File: src/rtl/vga_blit_dma.sv
// ---------------------------------------------------------------------------
// vga_blit_dma
//   Blitter DMA for the gfx card. Copies a (WIDTH+1) x (HEIGHT+1) rectangle
//   from tiled source RAM into the framebuffer column by column, or fills the
//   rectangle with a constant colour. The CPU programs it through a 16-entry
//   register window; the video bus is shared with scan-out and is only used
//   in cycles where i_free_vbus_b is low.
//
//   Optional feature: define VGA_BLIT_FLIP_EN to honour CTRL bits 3/4
//   (mirror destination x / y). Without the macro those bits are ignored.
//
// Ports
//   i_clk, i_rst     clock, asynchronous active-high reset
//   i_reg_we/addr/data  CPU register write port
//   o_reg_rdata      status: bit0 active, bit1 done (sticky)
//   o_src_re/addr/page  source read request, data back on i_src_data next cycle
//   i_free_vbus_b    low = video bus available this cycle
//   o_dst_we/addr/data  framebuffer write
//   o_active         transfer in progress
//   o_done           one-cycle pulse on completion or abort
// ---------------------------------------------------------------------------
module vga_blit_dma #(
  parameter int SRC_XW = 8,
  parameter int SRC_YW = 5,
  parameter int PAGE_W = 2,
  parameter int DST_XW = 8,
  parameter int DST_YW = 8,
  parameter int DW     = 8,
  parameter int CNT_W  = 8
) (
  input  logic                       i_clk,
  input  logic                       i_rst,
  input  logic                       i_reg_we,
  input  logic [3:0]                 i_reg_addr,
  input  logic [DW-1:0]              i_reg_data,
  output logic [DW-1:0]              o_reg_rdata,
  output logic                       o_src_re,
  output logic [SRC_YW+SRC_XW-1:0]   o_src_addr,
  output logic [PAGE_W-1:0]          o_src_page,
  input  logic [DW-1:0]              i_src_data,
  input  logic                       i_free_vbus_b,
  output logic                       o_dst_we,
  output logic [DST_YW+DST_XW-1:0]   o_dst_addr,
  output logic [DW-1:0]              o_dst_data,
  output logic                       o_active,
  output logic                       o_done
);

  typedef enum logic [1:0] {S_IDLE = 2'd0, S_RUN = 2'd1, S_DRAIN = 2'd2} state_t;

  state_t state_q, state_d;

  // programming registers
  logic [SRC_XW-1:0] src_x_q;
  logic [SRC_YW-1:0] src_y_q;
  logic [PAGE_W-1:0] page_q;
  logic [DST_XW-1:0] dst_x_q;
  logic [DST_YW-1:0] dst_y_q;
  logic [CNT_W-1:0]  width_q, height_q;
  logic [7:0]        mask_q;
  logic [DW-1:0]     key_q, fill_q;
  logic              copy_all_q, fill_mode_q;
`ifdef VGA_BLIT_FLIP_EN
  logic              flip_x_q, flip_y_q;
`endif

  // traversal state
  logic [CNT_W-1:0]  x_q, y_q;
  logic [SRC_YW-1:0] row_q;
  logic [SRC_XW-1:0] col_q;

  // pipeline
  logic                     vld_p1_q, rd_p1_q;
  logic [DST_YW+DST_XW-1:0] addr_p1_q;
  logic [DW-1:0]            skid_p1_q;

  logic done_q, done_d, done_flag_q;

  logic ctrl_wr, active, start, abort, go, issue, last_pix, finish;
  logic [SRC_XW-1:0] xmask;
  logic [SRC_YW-1:0] ymask;
  logic [DST_XW-1:0] dx;
  logic [DST_YW-1:0] dy;
  logic [DW-1:0]     pix;
  logic              skip, wr_copy, wr_fill;

  // Masked increment: only the bits under the mask count, the rest stay put,
  // so the walk wraps inside an aligned 2^k tile.
  function automatic logic [SRC_XW-1:0] tile_inc_x(input logic [SRC_XW-1:0] v,
                                                   input logic [SRC_XW-1:0] m);
    return (v & ~m) | ((v + SRC_XW'(1)) & m);
  endfunction

  function automatic logic [SRC_YW-1:0] tile_inc_y(input logic [SRC_YW-1:0] v,
                                                   input logic [SRC_YW-1:0] m);
    return (v & ~m) | ((v + SRC_YW'(1)) & m);
  endfunction

  assign ctrl_wr  = i_reg_we && (i_reg_addr == 4'd7);
  assign active   = (state_q != S_IDLE);
  assign start    = ctrl_wr && !i_reg_data[2] && !active;
  assign abort    = ctrl_wr && i_reg_data[2] && active;
  // an abort cycle issues nothing and drops the pending write
  assign go       = !i_free_vbus_b && !abort;
  assign issue    = (state_q == S_RUN) && go;
  assign last_pix = (x_q == width_q) && (y_q == height_q);
  assign xmask    = SRC_XW'(mask_q[4:0]);
  assign ymask    = SRC_YW'(mask_q[7:5]);

  always_comb begin
    dx = dst_x_q + DST_XW'(x_q);
    dy = dst_y_q + DST_YW'(y_q);
`ifdef VGA_BLIT_FLIP_EN
    if (flip_x_q) dx = dst_x_q - DST_XW'(x_q);
    if (flip_y_q) dy = dst_y_q - DST_YW'(y_q);
`endif
  end

  always_comb begin
    state_d = state_q;
    finish  = 1'b0;
    unique case (state_q)
      S_IDLE:  if (start) state_d = S_RUN;
      S_RUN: begin
        if (abort)                  state_d = S_IDLE;
        else if (issue && last_pix) state_d = S_DRAIN;
      end
      S_DRAIN: begin
        if (abort) state_d = S_IDLE;
        else if (!vld_p1_q || go) begin
          state_d = S_IDLE;
          finish  = 1'b1;
        end
      end
      default: state_d = S_IDLE;
    endcase
  end

  assign done_d = abort || finish;

  always_ff @(posedge i_clk or posedge i_rst) begin
    if (i_rst) begin
      state_q     <= S_IDLE;
      done_q      <= 1'b0;
      done_flag_q <= 1'b0;
    end else begin
      state_q <= state_d;
      done_q  <= done_d;
      if (start)       done_flag_q <= 1'b0;
      else if (done_d) done_flag_q <= 1'b1;
    end
  end

  always_ff @(posedge i_clk or posedge i_rst) begin
    if (i_rst) begin
      src_x_q     <= '0;
      src_y_q     <= '0;
      page_q      <= '0;
      dst_x_q     <= '0;
      dst_y_q     <= '0;
      width_q     <= '0;
      height_q    <= '0;
      mask_q      <= 8'hFF;
      key_q       <= '0;
      fill_q      <= '0;
      copy_all_q  <= 1'b0;
      fill_mode_q <= 1'b0;
`ifdef VGA_BLIT_FLIP_EN
      flip_x_q    <= 1'b0;
      flip_y_q    <= 1'b0;
`endif
    end else if (i_reg_we && !active) begin
      case (i_reg_addr)
        4'd0: src_x_q  <= SRC_XW'(i_reg_data);
        4'd1: begin
          src_y_q <= i_reg_data[SRC_YW-1:0];
          page_q  <= i_reg_data[SRC_YW+PAGE_W-1:SRC_YW];
        end
        4'd2: dst_x_q  <= DST_XW'(i_reg_data);
        4'd3: dst_y_q  <= DST_YW'(i_reg_data);
        4'd4: width_q  <= CNT_W'(i_reg_data);
        4'd5: height_q <= CNT_W'(i_reg_data);
        4'd6: mask_q   <= 8'(i_reg_data);
        4'd7: begin
          if (!i_reg_data[2]) begin
            copy_all_q  <= i_reg_data[0];
            fill_mode_q <= i_reg_data[1];
`ifdef VGA_BLIT_FLIP_EN
            flip_x_q    <= i_reg_data[3];
            flip_y_q    <= i_reg_data[4];
`endif
          end
        end
        4'd8: key_q  <= i_reg_data;
        4'd9: fill_q <= i_reg_data;
        default: ;
      endcase
    end
  end

  // ---- stage 1: issue source read / fill write, advance traversal ----
  always_ff @(posedge i_clk or posedge i_rst) begin
    if (i_rst) begin
      x_q   <= '0;
      y_q   <= '0;
      row_q <= '0;
      col_q <= '0;
    end else if (start) begin
      x_q   <= '0;
      y_q   <= '0;
      row_q <= src_y_q;
      col_q <= src_x_q;
    end else if (issue) begin
      if (y_q == height_q) begin
        y_q   <= '0;
        x_q   <= x_q + CNT_W'(1);
        row_q <= src_y_q;
        col_q <= tile_inc_x(col_q, xmask);
      end else begin
        y_q   <= y_q + CNT_W'(1);
        row_q <= tile_inc_y(row_q, ymask);
      end
    end
  end

  always_ff @(posedge i_clk or posedge i_rst) begin
    if (i_rst) begin
      vld_p1_q <= 1'b0;
      rd_p1_q  <= 1'b0;
    end else begin
      rd_p1_q <= o_src_re;
      if (abort)              vld_p1_q <= 1'b0;
      else if (!i_free_vbus_b) vld_p1_q <= o_src_re;
    end
  end

  // ---- stage 2: framebuffer write; skid holds read data across stalls ----
  always_ff @(posedge i_clk) begin
    if (rd_p1_q) skid_p1_q <= i_src_data;
    if (issue)   addr_p1_q <= {dy, dx};
  end

  assign pix     = rd_p1_q ? i_src_data : skid_p1_q;
  assign skip    = !copy_all_q && (pix == key_q);
  assign wr_copy = vld_p1_q && go && !skip;
  assign wr_fill = issue && fill_mode_q;

  assign o_src_re    = issue && !fill_mode_q;
  assign o_src_addr  = o_src_re ? {row_q, col_q} : '0;
  assign o_src_page  = o_src_re ? page_q : '0;
  assign o_dst_we    = wr_copy || wr_fill;
  assign o_dst_addr  = wr_fill ? {dy, dx} : (wr_copy ? addr_p1_q : '0);
  assign o_dst_data  = wr_fill ? fill_q : (wr_copy ? pix : '0);
  assign o_active    = active;
  assign o_done      = done_q;
  assign o_reg_rdata = DW'({done_flag_q, active});

endmodule

File: config.mk
export PLATFORM = asap7
export DESIGN_NAME = vga_blit_dma
export DESIGN_NICKNAME = d
export VERILOG_FILES = /design/src/rtl/vga_blit_dma.sv
export SDC_FILE = /design/constraint.sdc
export NUM_CORES = 1
export LEC_CHECK = 0
export BUFFER_PORTS_ARGS = -buffer_cell BUFx2_ASAP7_75t_R
export CAP_MARGIN = 20
export CORE_ASPECT_RATIO = 0.9
export CORE_MARGIN = 1
export CORE_UTILIZATION = 50
export CORNER = BC
export DETAILED_ROUTE_END_ITERATION = 8
export MAX_ROUTING_LAYER = M5
export PLACE_DENSITY = 0.71
export SETUP_SLACK_MARGIN = 5.0
export SLEW_MARGIN = 20
export SYNTH_ARGS = -nofsm -noshare
export SYNTH_HDL_FRONTEND = slang
export SYNTH_SLANG_ARGS = --single-unit
File: constraint.sdc
# times in ps, capacitances in fF
create_clock -name i_clk -period 358 [get_ports i_clk]
set_input_delay 53.7 -clock i_clk [delete_from_list [all_inputs] [get_ports i_clk]]
set_output_delay 53.7 -clock i_clk [all_outputs]
set_load 5 [all_outputs]
==> results of run 1 <==
worst max path at each step:
stage | start | to | slack [ps] | depth (start not counted)
after floorplan | i_rst | mask_q[0] | 14 | 1
after global placement | x_q[1] | o_dst_addr[7] | 34 | 11
after detailed placement | x_q[1] | o_dst_addr[7] | 31 | 11
after CTS | y_q[0] | o_dst_addr[15] | -15 | 11
after global routing | y_q[0] | o_dst_addr[15] | -22 | 11
final | x_q[0] | o_dst_addr[7] | -12 | 11
stage by stage:
stage / power, mW / hold WS [ps]
finish: 3.21 / 7.82
global placement: 2.47 / 37.6
global route: 3.30 / 5.03
CTS: 3.15 / 5.54
detailed placement: 2.49 / 38.1
floorplan: 2.38 / 35.2
area by class of cell:
cell class | instances | share of cell area [%]
Clock inverter | 8 | 0.644
Tap cell | 100 | 2.38
Tie cell | 114 | 4.08
Sequential cell | 132 | 39.2
Multi-Input combinational cell | 456 | 41.0
Timing Repair Buffer | 106 | 7.34
Timing Repair inverter | 1 | 0.0715
Inverter | 43 | 1.66
Clock buffer | 24 | 3.66
cells in the mapped netlist, drive strengths merged:
cell type	instances	share of area [%]
DFFASRHQN	108	39
OA21	89	8.6
NAND2	88	7.5
BUF	62	5.1
XNOR2	46	7.0
INV	43	1.9
AND2	28	2.4
OR3	27	2.2
AOI21	24	2.7
DFFHQN	24	6.6
OAI22	24	3.3
AO21	22	1.8
NOR2	18	1.5
OAI21	18	2.0
MAJ	16	2.0
AND3	13	1.1
AO32	8	0.89
OR2	7	0.58
AND4	5	0.48
OR4	5	0.48
OR5	5	0.55
FA	4	0.77
AND5	3	0.66
XOR2	3	0.48
AO221	1	0.14
AO22	1	0.14
OA211	1	0.11
TIEHI	1	0.041
TIELO	1	0.041
kinds of logic (layout without fill, tap and decap cells):
family,count (synthesis),after routing,synth area share (%)
and+or+nand+nor,199,199,17.5
AOI/OAI and AO/OA,188,188,19.7
DFF,132,132,45.5
buffers and inverters,105,182,6.98
xor gates and xnor gates,49,49,7.52
adders and majority gates,20,20,2.77
other,2,114,0.0830
worst max-delay path: stages (launching register included):
cell	delay, ps
DFFASRHQNx1_ASAP7_75t_R	44
NOR2x1_ASAP7_75t_R	15
FAx1_ASAP7_75t_R	22
INVx1_ASAP7_75t_R	14
FAx1_ASAP7_75t_R	21
MAJx2_ASAP7_75t_R	24
MAJx2_ASAP7_75t_R	19
MAJx2_ASAP7_75t_R	18
MAJx2_ASAP7_75t_R	18
XNOR2x2_ASAP7_75t_R	27
OAI22x1_ASAP7_75t_R	10
BUFx3_ASAP7_75t_R	21
registers in the layout (all words and copies together) (netlist names), 2 cells and up:
name and count:
src_y_q 5, state_q 2, key_q 8, skid_p1_q 8, page_q 2, x_q 8, col_q 8, addr_p1_q 16
row_q 5, height_q 8, mask_q 8, dst_y_q 8, src_x_q 8, width_q 8, dst_x_q 8, y_q 8
fill_q 8
layer usage:
layer  wire length, um  up-vias
M1                   -     2544
M3                1060      498
M7                   0        -
M4                 207       57
M5                  47        0
M2                 822     3969
M6                   0        0
timing repair:
| action | CTS | global route |
|---|---|---|
| cloned | 1 | 1 |
| pin swaps | 9 | 14 |
| endpoints found under the setup margin | 24 | 21 |
| gates resized for setup | 31 | 6 |
| setup buffers | 13 | 13 |
power by group:
group	switching [mW]	internal (mW)	leakage (nW)
Combinational	0.572	0.842	48.9
Sequential	0.262	0.931	16.7
Clock	0.244	0.359	4.81
==> reports/qor.yml, run 1 <==
clk_transition_reported_paths_ps: 15
synth.yosys.warnings: 1
grt_setup_unrepaired: "yes"
first_pass_iters: 4
fin_area_sq_um: 122
fillerInstances: 1013
timing.slew.headroom_pct: 45.6
cts.sink_count: 132
antenna_cells: 0
grt_pass1_wl_um: 3370
dr_total_vias: 7068
final-max-slew-violation-count: 0
total_placed_cells_including_tap_cells: 927
worstSetupStartpointType: "flop"
io_buffer_count: 68
max_root_sink_buffers: 2
global_route.usage.total_pct: 12.6
use_m3_pct: 19.2
min_period_over_period_pct: 103
std_cell_rows: 50
area.sequential_sq_um: 47.9
synth_cell_types: 41
worst_ep_arrival_time_ps: 316
area_of_the_die_sq_um: 273
numCtsBuffers: 17
layout.cells.non_filler: 984
busiest_layer: "M2"
timing.reg2reg.setup_slack_ps: 76
worst_hold_startpoint: "i_src_data[7]"
postLayoutSetupSlackWorst_ps: -11.5
drc_errors: 0
global_route_overflow: 0
finalCriticalPeriod_ps: 370
drv_cap: 0
route.antenna.remaining_nets: 0
violations: "setup timing"
chipHeight_um: 15.8
outcome: "finished, violations left"
globalplace.congestion: 0.608
power.density_cell_area_nw_per_um2: 26200
endpoint_of_the_worst_register_to_register_path: "x_q[7]"
area.growth.synth_to_final_pct: 16.0
yosys_register_bits: 132
post_synth_instance_area_sq_um: 105
worstHoldPathType: "in -> reg"
detail_route.wirelength_um: 2140
cts.hold.buffers_added: 0
layout.cells.most_common_list: "DFFASRHQNx1_ASAP7_75t_R, TIEHIx1_ASAP7_75t_R, OA21x2_ASAP7_75t_R, NAND2x1_ASAP7_75t_R, BUFx3_ASAP7_75t_R"
detailed_place.area_sq_um: 114
clk_root_buffer_cell: "BUFx4_ASAP7_75t_R"
crit_type: "reg -> out"
initial_core_util_pct: 51.3
global_route_m2_utilization_pct: 23.7
timing.hold.worst_endpoint: "skid_p1_q[7]"
syn-instance-count: 695
worst_skew_pair.late_latency_ps: 62
worst_hold_path.num_cells: 3
hold_violation_total_from_the_final_report: 0
ir_worst_vdd_v: 0.00991
fmaxAchievable_ghz: 2.71
detailedPlace.worstSlack_ps: 30.6
multi_input_area_sq_um: 50.1
avgRoutedWirePerCell_um: 2.17
chip_width_um: 17.3
cp_max_fo: 2
fin_tns_setup_ps: -21.8
power.static_leakage_nw: 70.3
cp.required_ps: 304
htreeDepth: 4
drt_iter0_drc: 188
synthesis.area_per_instance_sq_um: 0.152
finish.utilization_pct: 59.5
drive_above_1_share_pct: 38.3
timing.reg2reg.worst_path_depth: 7
worst_slew_pin_slew_ps: 174
yosysSeqAreaShare_pct: 45.5
io_pins: 75
finalSetupViolCount: 2
timing.clock.skew_ps: 3.61
dp_hpwl_um: 1500
global_route.usage.m4_pct: 2.29
reg2reg_from: "state_q[0]"
design.final.nets: 899
detailed_route_vias_per_instance: 7.18
cts_tree: "done"
grt_pass1_vias: 6496
core_area_sq_um: 206
maximum_number_of_pins_on_one_net_before_global_route_repair: 39
critPathCaptureType: "primary output"
No activity file was read; power rests on OpenSTA's default activity.
==> inputs of run 2 (changes only) <==
- BUFFER_PORTS_ARGS: -buffer_cell BUFx2_ASAP7_75t_R -> not set
- DONT_BUFFER_PORTS: not set -> 1
- PLACE_DENSITY: 0.71 -> 0.68
==> run 2 against run 1 <==
  * Setup slack improved by 0.60 ps
  * Design area fell by 1.4%
  * The run still ends with setup timing unresolved
  * Utilization is 0.86 points lower
  * Clock skew up 0.13 ps
  * Critical endpoint is now o_dst_addr[15]
  * Highest routed layer unchanged
  * Largest cell class unchanged
  * Sequential power about the same
  * Largest power group unchanged
  * Maximum frequency up 0.16%
  * Die area stayed put
  * Final cell count decreased by 3.3%
  * Hold slack lost 6.7 ps
  * Wire length down 0.28%
==> reports/qor.yml, run 2 (synthesis results as in run 1) <==
area_of_the_die_sq_um: 273  # unchanged
io_pins: 75  # unchanged
cts.sink_count: 132  # unchanged
global_route.usage.total_pct: 12.3  # -0.26 points
fmaxAchievable_ghz: 2.71  # +0.16%
ir_worst_vdd_v: 0.0105  # +5.7%
regMostFlops: "addr_p1_q"
timing.reg2reg.setup_slack_ps: 59  # -17 ps
initial_core_util_pct: 51.3  # unchanged
timing.slew.headroom_pct: 54.3  # +8.7 points
grt_setup_unrepaired: "yes"
clk_root_buffer_cell: "BUFx4_ASAP7_75t_R"
htreeDepth: 4  # unchanged
violations: "setup timing"
grt_pass1_wl_um: 3270  # -2.9%
fillerInstances: 1036  # +2.3%
fin_area_sq_um: 121  # -1.4%
clk_transition_reported_paths_ps: 13  # about the same
area.growth.synth_to_final_pct: 14.4
worst_slew_pin_slew_ps: 146  # -27.8 ps
cp_max_fo: 2  # unchanged
finalSetupViolCount: 2  # unchanged
drt_iter0_drc: 248  # +32%
detail_route.wirelength_um: 2130  # -0.28%
dp_hpwl_um: 1470  # -1.7%
drive_above_1_share_pct: 35.8  # -2.6 points
chip_width_um: 17.3  # unchanged
critPathCaptureType: "primary output"
timing.clock.skew_ps: 3.73  # +0.127 ps
postLayoutSetupSlackWorst_ps: -10.9  # +0.598 ps
worstHoldPathType: "in -> async"
power.static_leakage_nw: 69.3  # -1.5%
cp.required_ps: 304  # about the same
max_root_sink_buffers: 2  # unchanged
drc_errors: 0  # unchanged
cts_tree: "done"
antenna_cells: 0  # unchanged
design.final.nets: 867  # -3.6%
finalCriticalPeriod_ps: 369  # -0.598 ps
globalplace.congestion: 0.602  # -1.0%
final-max-slew-violation-count: 0  # unchanged
power.density_cell_area_nw_per_um2: 26800  # +2.1%
layout.cells.most_common_list: "DFFASRHQNx1_ASAP7_75t_R, TIEHIx1_ASAP7_75t_R, OA21x2_ASAP7_75t_R, NAND2x1_ASAP7_75t_R, BUFx3_ASAP7_75t_R"
endpoint_of_the_worst_register_to_register_path: "x_q[7]"
outcome: "finished, violations left"
worstSetupStartpointType: "flop"
io_buffer_count: 0  # -100%
core_area_sq_um: 206  # unchanged
chipHeight_um: 15.8  # unchanged
maximum_number_of_pins_on_one_net_before_global_route_repair: 40  # +2.6%
number_of_flip_flops_under_the_largest_register_name: 16  # unchanged
finish.utilization_pct: 58.7  # -0.86 points
crit_type: "reg -> out"
reg2reg_from: "state_q[0]"
timing.reg2reg.worst_path_depth: 7  # unchanged
grt_pass1_vias: 6164  # -5.1%
global_route_overflow: 0  # unchanged
detailed_route_vias_per_instance: 7.27  # +1.2%
min_period_over_period_pct: 103  # -0.17 points
first_pass_iters: 4  # unchanged
numCtsBuffers: 17  # unchanged
std_cell_rows: 50  # unchanged
dr_total_vias: 6922  # -2.1%
avgRoutedWirePerCell_um: 2.24  # +3.1%
worst_ep_arrival_time_ps: 315  # about the same
drv_cap: 0  # unchanged
worst_skew_pair.late_latency_ps: 62  # about the same
hold_violation_total_from_the_final_report: 0  # unchanged
detailed_place.area_sq_um: 111  # -2.7%
route.antenna.remaining_nets: 0  # unchanged
run 2: cell types whose count changed in the layout (fill, tap and decap cells not counted), sizes merged:
| cell | delta |
|---|---|
| BUF | -31 |
| INV | -1 |
run 2: power by group:
part	total (mW)	switching, mW	internal [mW]
clock	0.633	0.230	0.404
sequential	1.19	0.259	0.932
combinational	1.40	0.565	0.840
run 2: stage by stage:
step	TNS (ps)	instances	hold slack, ps	power [mW]	worst slack, ps
6_report	-20.1	952	1.09	3.23	-10.9
2_1_floorplan	0	807	35.2	2.38	14.4
3_3_place_gp	0	880	37.6	2.45	37.5
4_1_cts	-23.9	935	1.52	3.16	-12.8
5_1_grt	-77.0	952	2.00	3.32	-21.4
3_5_place_dp	0	880	38.1	2.47	32.5
run 2: layer usage:
metal  up-vias  global-route usage [%]  wire (um)
M1        2479                       -          -
M2        3919                    22.6        797
M3         469                    18.3       1030
M4          55                    3.39        246
M5           0                    2.23         56
M6           0                       -          0
M7           -                       -          0
run 2: worst max path at each step:
stage | startpoint | to
finish | y_q[0] | o_dst_addr[15]
global route | y_q[0] | o_dst_addr[15]
floorplan | i_rst | mask_q[0]
global placement | x_q[1] | o_dst_addr[7]
CTS | y_q[0] | o_dst_addr[15]
detailed placement | x_q[1] | o_dst_addr[7]
run 2: final cells by class:
type,instances,area (sq um),share of cell area (%)
clock buffers,25,5.09,4.22
clock inverters,7,0.467,0.387
well taps,100,2.92,2.42
repair inverters,1,0.0875,0.0726
tie cells,114,4.99,4.14
flip-flops and latches,132,47.9,39.8
inverters,43,2.01,1.67
repair buffers,74,6.84,5.67
multi-input cells,456,50.2,41.7
run 2: worst max-delay path, stage by stage (launching register included):
cell	delay, ps
DFFASRHQNx1_ASAP7_75t_R	45
NOR2x1_ASAP7_75t_R	15
FAx1_ASAP7_75t_R	22
INVx1_ASAP7_75t_R	13
FAx1_ASAP7_75t_R	22
MAJx2_ASAP7_75t_R	24
MAJx2_ASAP7_75t_R	19
MAJx2_ASAP7_75t_R	18
MAJx2_ASAP7_75t_R	17
XNOR2x2_ASAP7_75t_R	27
OAI22x1_ASAP7_75t_R	11
BUFx3_ASAP7_75t_R	20
run 2: repair_timing:
action,CTS,global route
setup buffers,12,13
gates cloned,1,3
pin swaps,20,26
setup endpoints to repair,24,24
resized for setup,7,8
hold buffers,10,1
hold endpoints to repair,75,1
==> inputs of run 3 (changes only) <==
- ABC_AREA: not set -> 1
- CTS_BUF_LIST: not set -> BUFx8_ASAP7_75t_R
==> run 3 against run 2 <==
  * Maximum frequency up 8.2%
  * Combinational power shrank 20%
  * The run now ends clean
  * Die area is 7.7% higher
  * Design area is 3.7% higher
  * First-iteration DRC count down 25%
  * Hold slack better by 5.7 ps
==> reports/qor.yml, run 3 <==
max_root_sink_buffers: 2  # unchanged
std_cell_rows: 52  # +4.0%
timing.reg2reg.worst_path_depth: 10  # +3
detailedPlace.worstSlack_ps: 47.2  # +14.7 ps
critPathCapture: "o_src_addr[5]"
htreeDepth: 4  # unchanged
hold_violation_total_from_the_final_report: 0  # unchanged
detailed_route_vias_per_instance: 6.87  # -5.5%
switching_share_pct: 38.6  # +6.0 points
chip_width_um: 18.0  # +3.8%
timing.reg2reg.setup_slack_ps: 73  # +14 ps
globalplace.congestion: 0.630  # +4.7%
multi_input_area_sq_um: 58.7  # +17%
number_of_flip_flops_under_the_largest_register_name: 16  # unchanged
cp_max_fo: 17  # +15
outcome: "finished, final reports clean"
synth_async_sr_flop_share_pct: 81.8  # unchanged
avgRoutedWirePerCell_um: 2.10  # -6.4%
cts_tree: "done"
routedLengthm2_um: 917  # +15%
power.density_cell_area_nw_per_um2: 20400  # -24%
m4WireLength_um: 249  # +1.2%
timing.clock.skew_ps: 3.48  # -0.259 ps
fin_tns_setup_ps: 0  # +20.1 ps
syn-instance-count: 850  # +22%
worstSetupStartpointType: "flop"
power.static_leakage_nw: 68.2  # -1.5%
grt_pass1_wl_um: 3500  # +6.9%
detail_route.wirelength_um: 2240  # +5.0%
pwr-share-comb_pct: 44.1  # +0.6 points
initial_core_util_pct: 51.3  # about the same
m3_wirelength_um: 1010  # -2.3%
final-max-slew-violation-count: 0  # unchanged
finalCriticalPeriod_ps: 341  # -28.0 ps
io_buffer_count: 0  # unchanged
layout.cells.most_common_list: "NOR2x1_ASAP7_75t_R, AO21x1_ASAP7_75t_R, DFFASRHQNx1_ASAP7_75t_R, TIEHIx1_ASAP7_75t_R, INVx1_ASAP7_75t_R"
synth_ff_type: "DFFASRHQNx1_ASAP7_75t_R"
first_pass_iters: 4  # unchanged
switchingPower_uw: 985  # -6.5%
worst_skew_pair.late_latency_ps: 48  # -14 ps
synth_area_leader_cell: "DFFASRHQNx1_ASAP7_75t_R"
area.sequential_sq_um: 47.9  # unchanged
worst_hold_path.num_cells: 1
worst_slew_pin_slew_ps: 154  # +7.95 ps
yosysSeqAreaShare_pct: 41.8  # -3.6 points
regMostFlops: "addr_p1_q"
synth_largest_type_area_fraction_pct: 35.7  # -3.1 points
pwr-share-clk_pct: 18.7  # -0.9 points
dp_hpwl_um: 1640  # +11%
critPathCaptureType: "primary output"
maximum_number_of_pins_on_one_net_before_global_route_repair: 49  # +23%
cp.required_ps: 304  # about the same
endpoint_of_the_worst_register_to_register_path: "x_q[6]"
finalSetupViolCount: 0  # -2
worst_ep_arrival_time_ps: 287  # -28 ps
clk_root_buffer_cell: "BUFx8_ASAP7_75t_R"
route.antenna.remaining_nets: 0  # unchanged
crit_type: "reg -> out"
drc_errors: 0  # unchanged
antenna_cells: 0  # unchanged
dr_total_vias: 7337  # +6.0%
reg2reg_from: "state_q[1]"
synth_top_cells_by_area: "DFFASRHQNx1_ASAP7_75t_R, NOR2x1_ASAP7_75t_R, AO21x1_ASAP7_75t_R"
startpoint: "state_q[1]"
design.final.nets: 979  # +13%
synth.yosys.warnings: 1  # unchanged
postLayoutSetupSlackWorst_ps: 17.1  # +28.0 ps
area.growth.synth_to_final_pct: 9.06
layout.cells.most_common: "NOR2x1_ASAP7_75t_R"
grt_pass1_vias: 6544  # +6.2%
global_route_overflow: 0  # unchanged
chipHeight_um: 16.4  # +3.7%
area_of_the_die_sq_um: 294  # +7.7%
yosys_register_bits: 132  # unchanged
drv_cap: 0  # unchanged
cts.hold.buffers_added: 0  # -10
synth.most_common_cell: "NOR2x1_ASAP7_75t_R"
post_synth_instance_area_sq_um: 115  # +8.7%
core_area_sq_um: 224  # +8.8%
global_route.usage.total_pct: 12.4  # +0.017 points
ir_worst_vdd_v: 0.00848  # -19%
seq_power_share_pct: 37.2  # +0.3 points
worstHoldPathType: "in -> reg"
grt_setup_unrepaired: "no"
cell_internal_pwr_mw: 1.56  # -28%
numCtsBuffers: 17  # unchanged
synth_commonest_cells: "NOR2x1_ASAP7_75t_R, AO21x1_ASAP7_75t_R, DFFASRHQNx1_ASAP7_75t_R"
timing.hold.ws_ps: 6.75  # +5.66 ps
timing.slew.headroom_pct: 51.8  # -2.5 points
clk_transition_reported_paths_ps: 13  # about the same
drive_above_1_share_pct: 19.7  # -16 points
min_period_over_period_pct: 95.2  # -7.8 points
drt_iter0_drc: 187  # -25%
synthesis.area_per_instance_sq_um: 0.135  # -11%
fmaxAchievable_ghz: 2.93  # +8.2%
cts.sink_count: 132  # unchanged
synth_cell_types: 38  # -7.3%
fillerInstances: 1184  # +14%
io_pins: 75  # unchanged
==> run 3: cell types whose count changed in the layout (fill, tap and decap cells not counted), moves of 18 or more <==
cell / change
NOR2x1_ASAP7_75t_R: +136
AO21x1_ASAP7_75t_R: +96
OA21x2_ASAP7_75t_R: -63
BUFx3_ASAP7_75t_R: -42
INVx1_ASAP7_75t_R: +42
OAI21x1_ASAP7_75t_R: +31
XOR2x2_ASAP7_75t_R: +31
XNOR2x2_ASAP7_75t_R: -26
OR3x1_ASAP7_75t_R: -23
OAI22x1_ASAP7_75t_R: -21
NAND2x1_ASAP7_75t_R: -20
BUFx8_ASAP7_75t_R: +18
==> run 3: timing repair <==
item,in CTS,in global routing
resized for setup,3,7
setup buffers,0,7
pin swaps,0,2
setup endpoints to repair,3,23
==> run 3: power by group through the flow <==
| stage | clock network, mW | registers (mW) | logic, mW |
|---|---|---|---|
| global route | 0.497 | 0.961 | 1.18 |
| finish | 0.476 | 0.949 | 1.12 |
| global placement | 0 | 0.965 | 1.10 |
| floorplan | 0 | 0.938 | 1.06 |
| CTS | 0.481 | 0.953 | 1.11 |
| detailed placement | 0 | 0.965 | 1.11 |
==> run 3: how the worst min path moves through the flow <==
stage                        startpoint       endpoint  slack, ps
after floorplan           addr_p1_q[14]  addr_p1_q[14]         34
after global placement    addr_p1_q[14]  addr_p1_q[14]         35
after detailed placement   addr_p1_q[7]   addr_p1_q[7]         35
after CTS                 i_reg_data[0]      mask_q[0]          4
after global routing      i_reg_data[0]      mask_q[0]          4
final                     i_reg_data[6]      mask_q[6]          7
==> run 3: routing by layer <==
| layer | GRT usage, % | vias up | share of wire, % |
|---|---|---|---|
| M1 | - | 2771 | - |
| M2 | 24.1 | 4129 | 41 |
| M3 | 17.4 | 375 | 45 |
| M4 | 3.05 | 62 | 11 |
| M5 | 2.16 | 0 | 2.8 |
| M6 | - | 0 | 0 |
| M7 | - | - | 0 |
==> run 3: layout make-up <==
| type | count | share of cell area (%) |
|---|---|---|
| flip-flops and latches | 132 | 38.3 |
| multi-input cells | 575 | 46.9 |
| clock inverters | 14 | 0.840 |
| well taps | 104 | 2.43 |
| inverters | 91 | 3.34 |
| tie cells | 114 | 3.99 |
| repair buffers | 20 | 1.61 |
| clock buffers | 18 | 2.52 |
==> run 3: worst max-delay path: stages, from the launching register on <==
cell and delay, ps:
DFFASRHQNx1_ASAP7_75t_R 53, NAND2x2_ASAP7_75t_R 16, AND3x4_ASAP7_75t_R 22, AOI21x1_ASAP7_75t_R 23
NAND2x2_ASAP7_75t_R 19, BUFx4f_ASAP7_75t_R 29, NOR2x1_ASAP7_75t_R 14, BUFx3_ASAP7_75t_R 26
AND2x2_ASAP7_75t_R 29
==> run 3: through the flow <==
step	std cells	area, sq um	total power, mW	utilization, %
2_1_floorplan	962	120	2.00	-
3_3_place_gp	1029	120	2.07	53.6
3_5_place_dp	1029	120	2.07	53.6
4_1_cts	1061	124	2.55	55.6
5_1_grt	1068	125	2.63	55.9
6_report	1068	125	2.55	55.9
==> run 3: cells by family after synthesis <==
group           Yosys count  synth area share, %
compound gates          213                 18.6
xor+xnor                 49                 6.86
fa+ha+maj                 7                 1.06
buf+inv                 141                 6.97
flops                   132                 41.8
other cells               2               0.0763
simple gates            306                 24.6
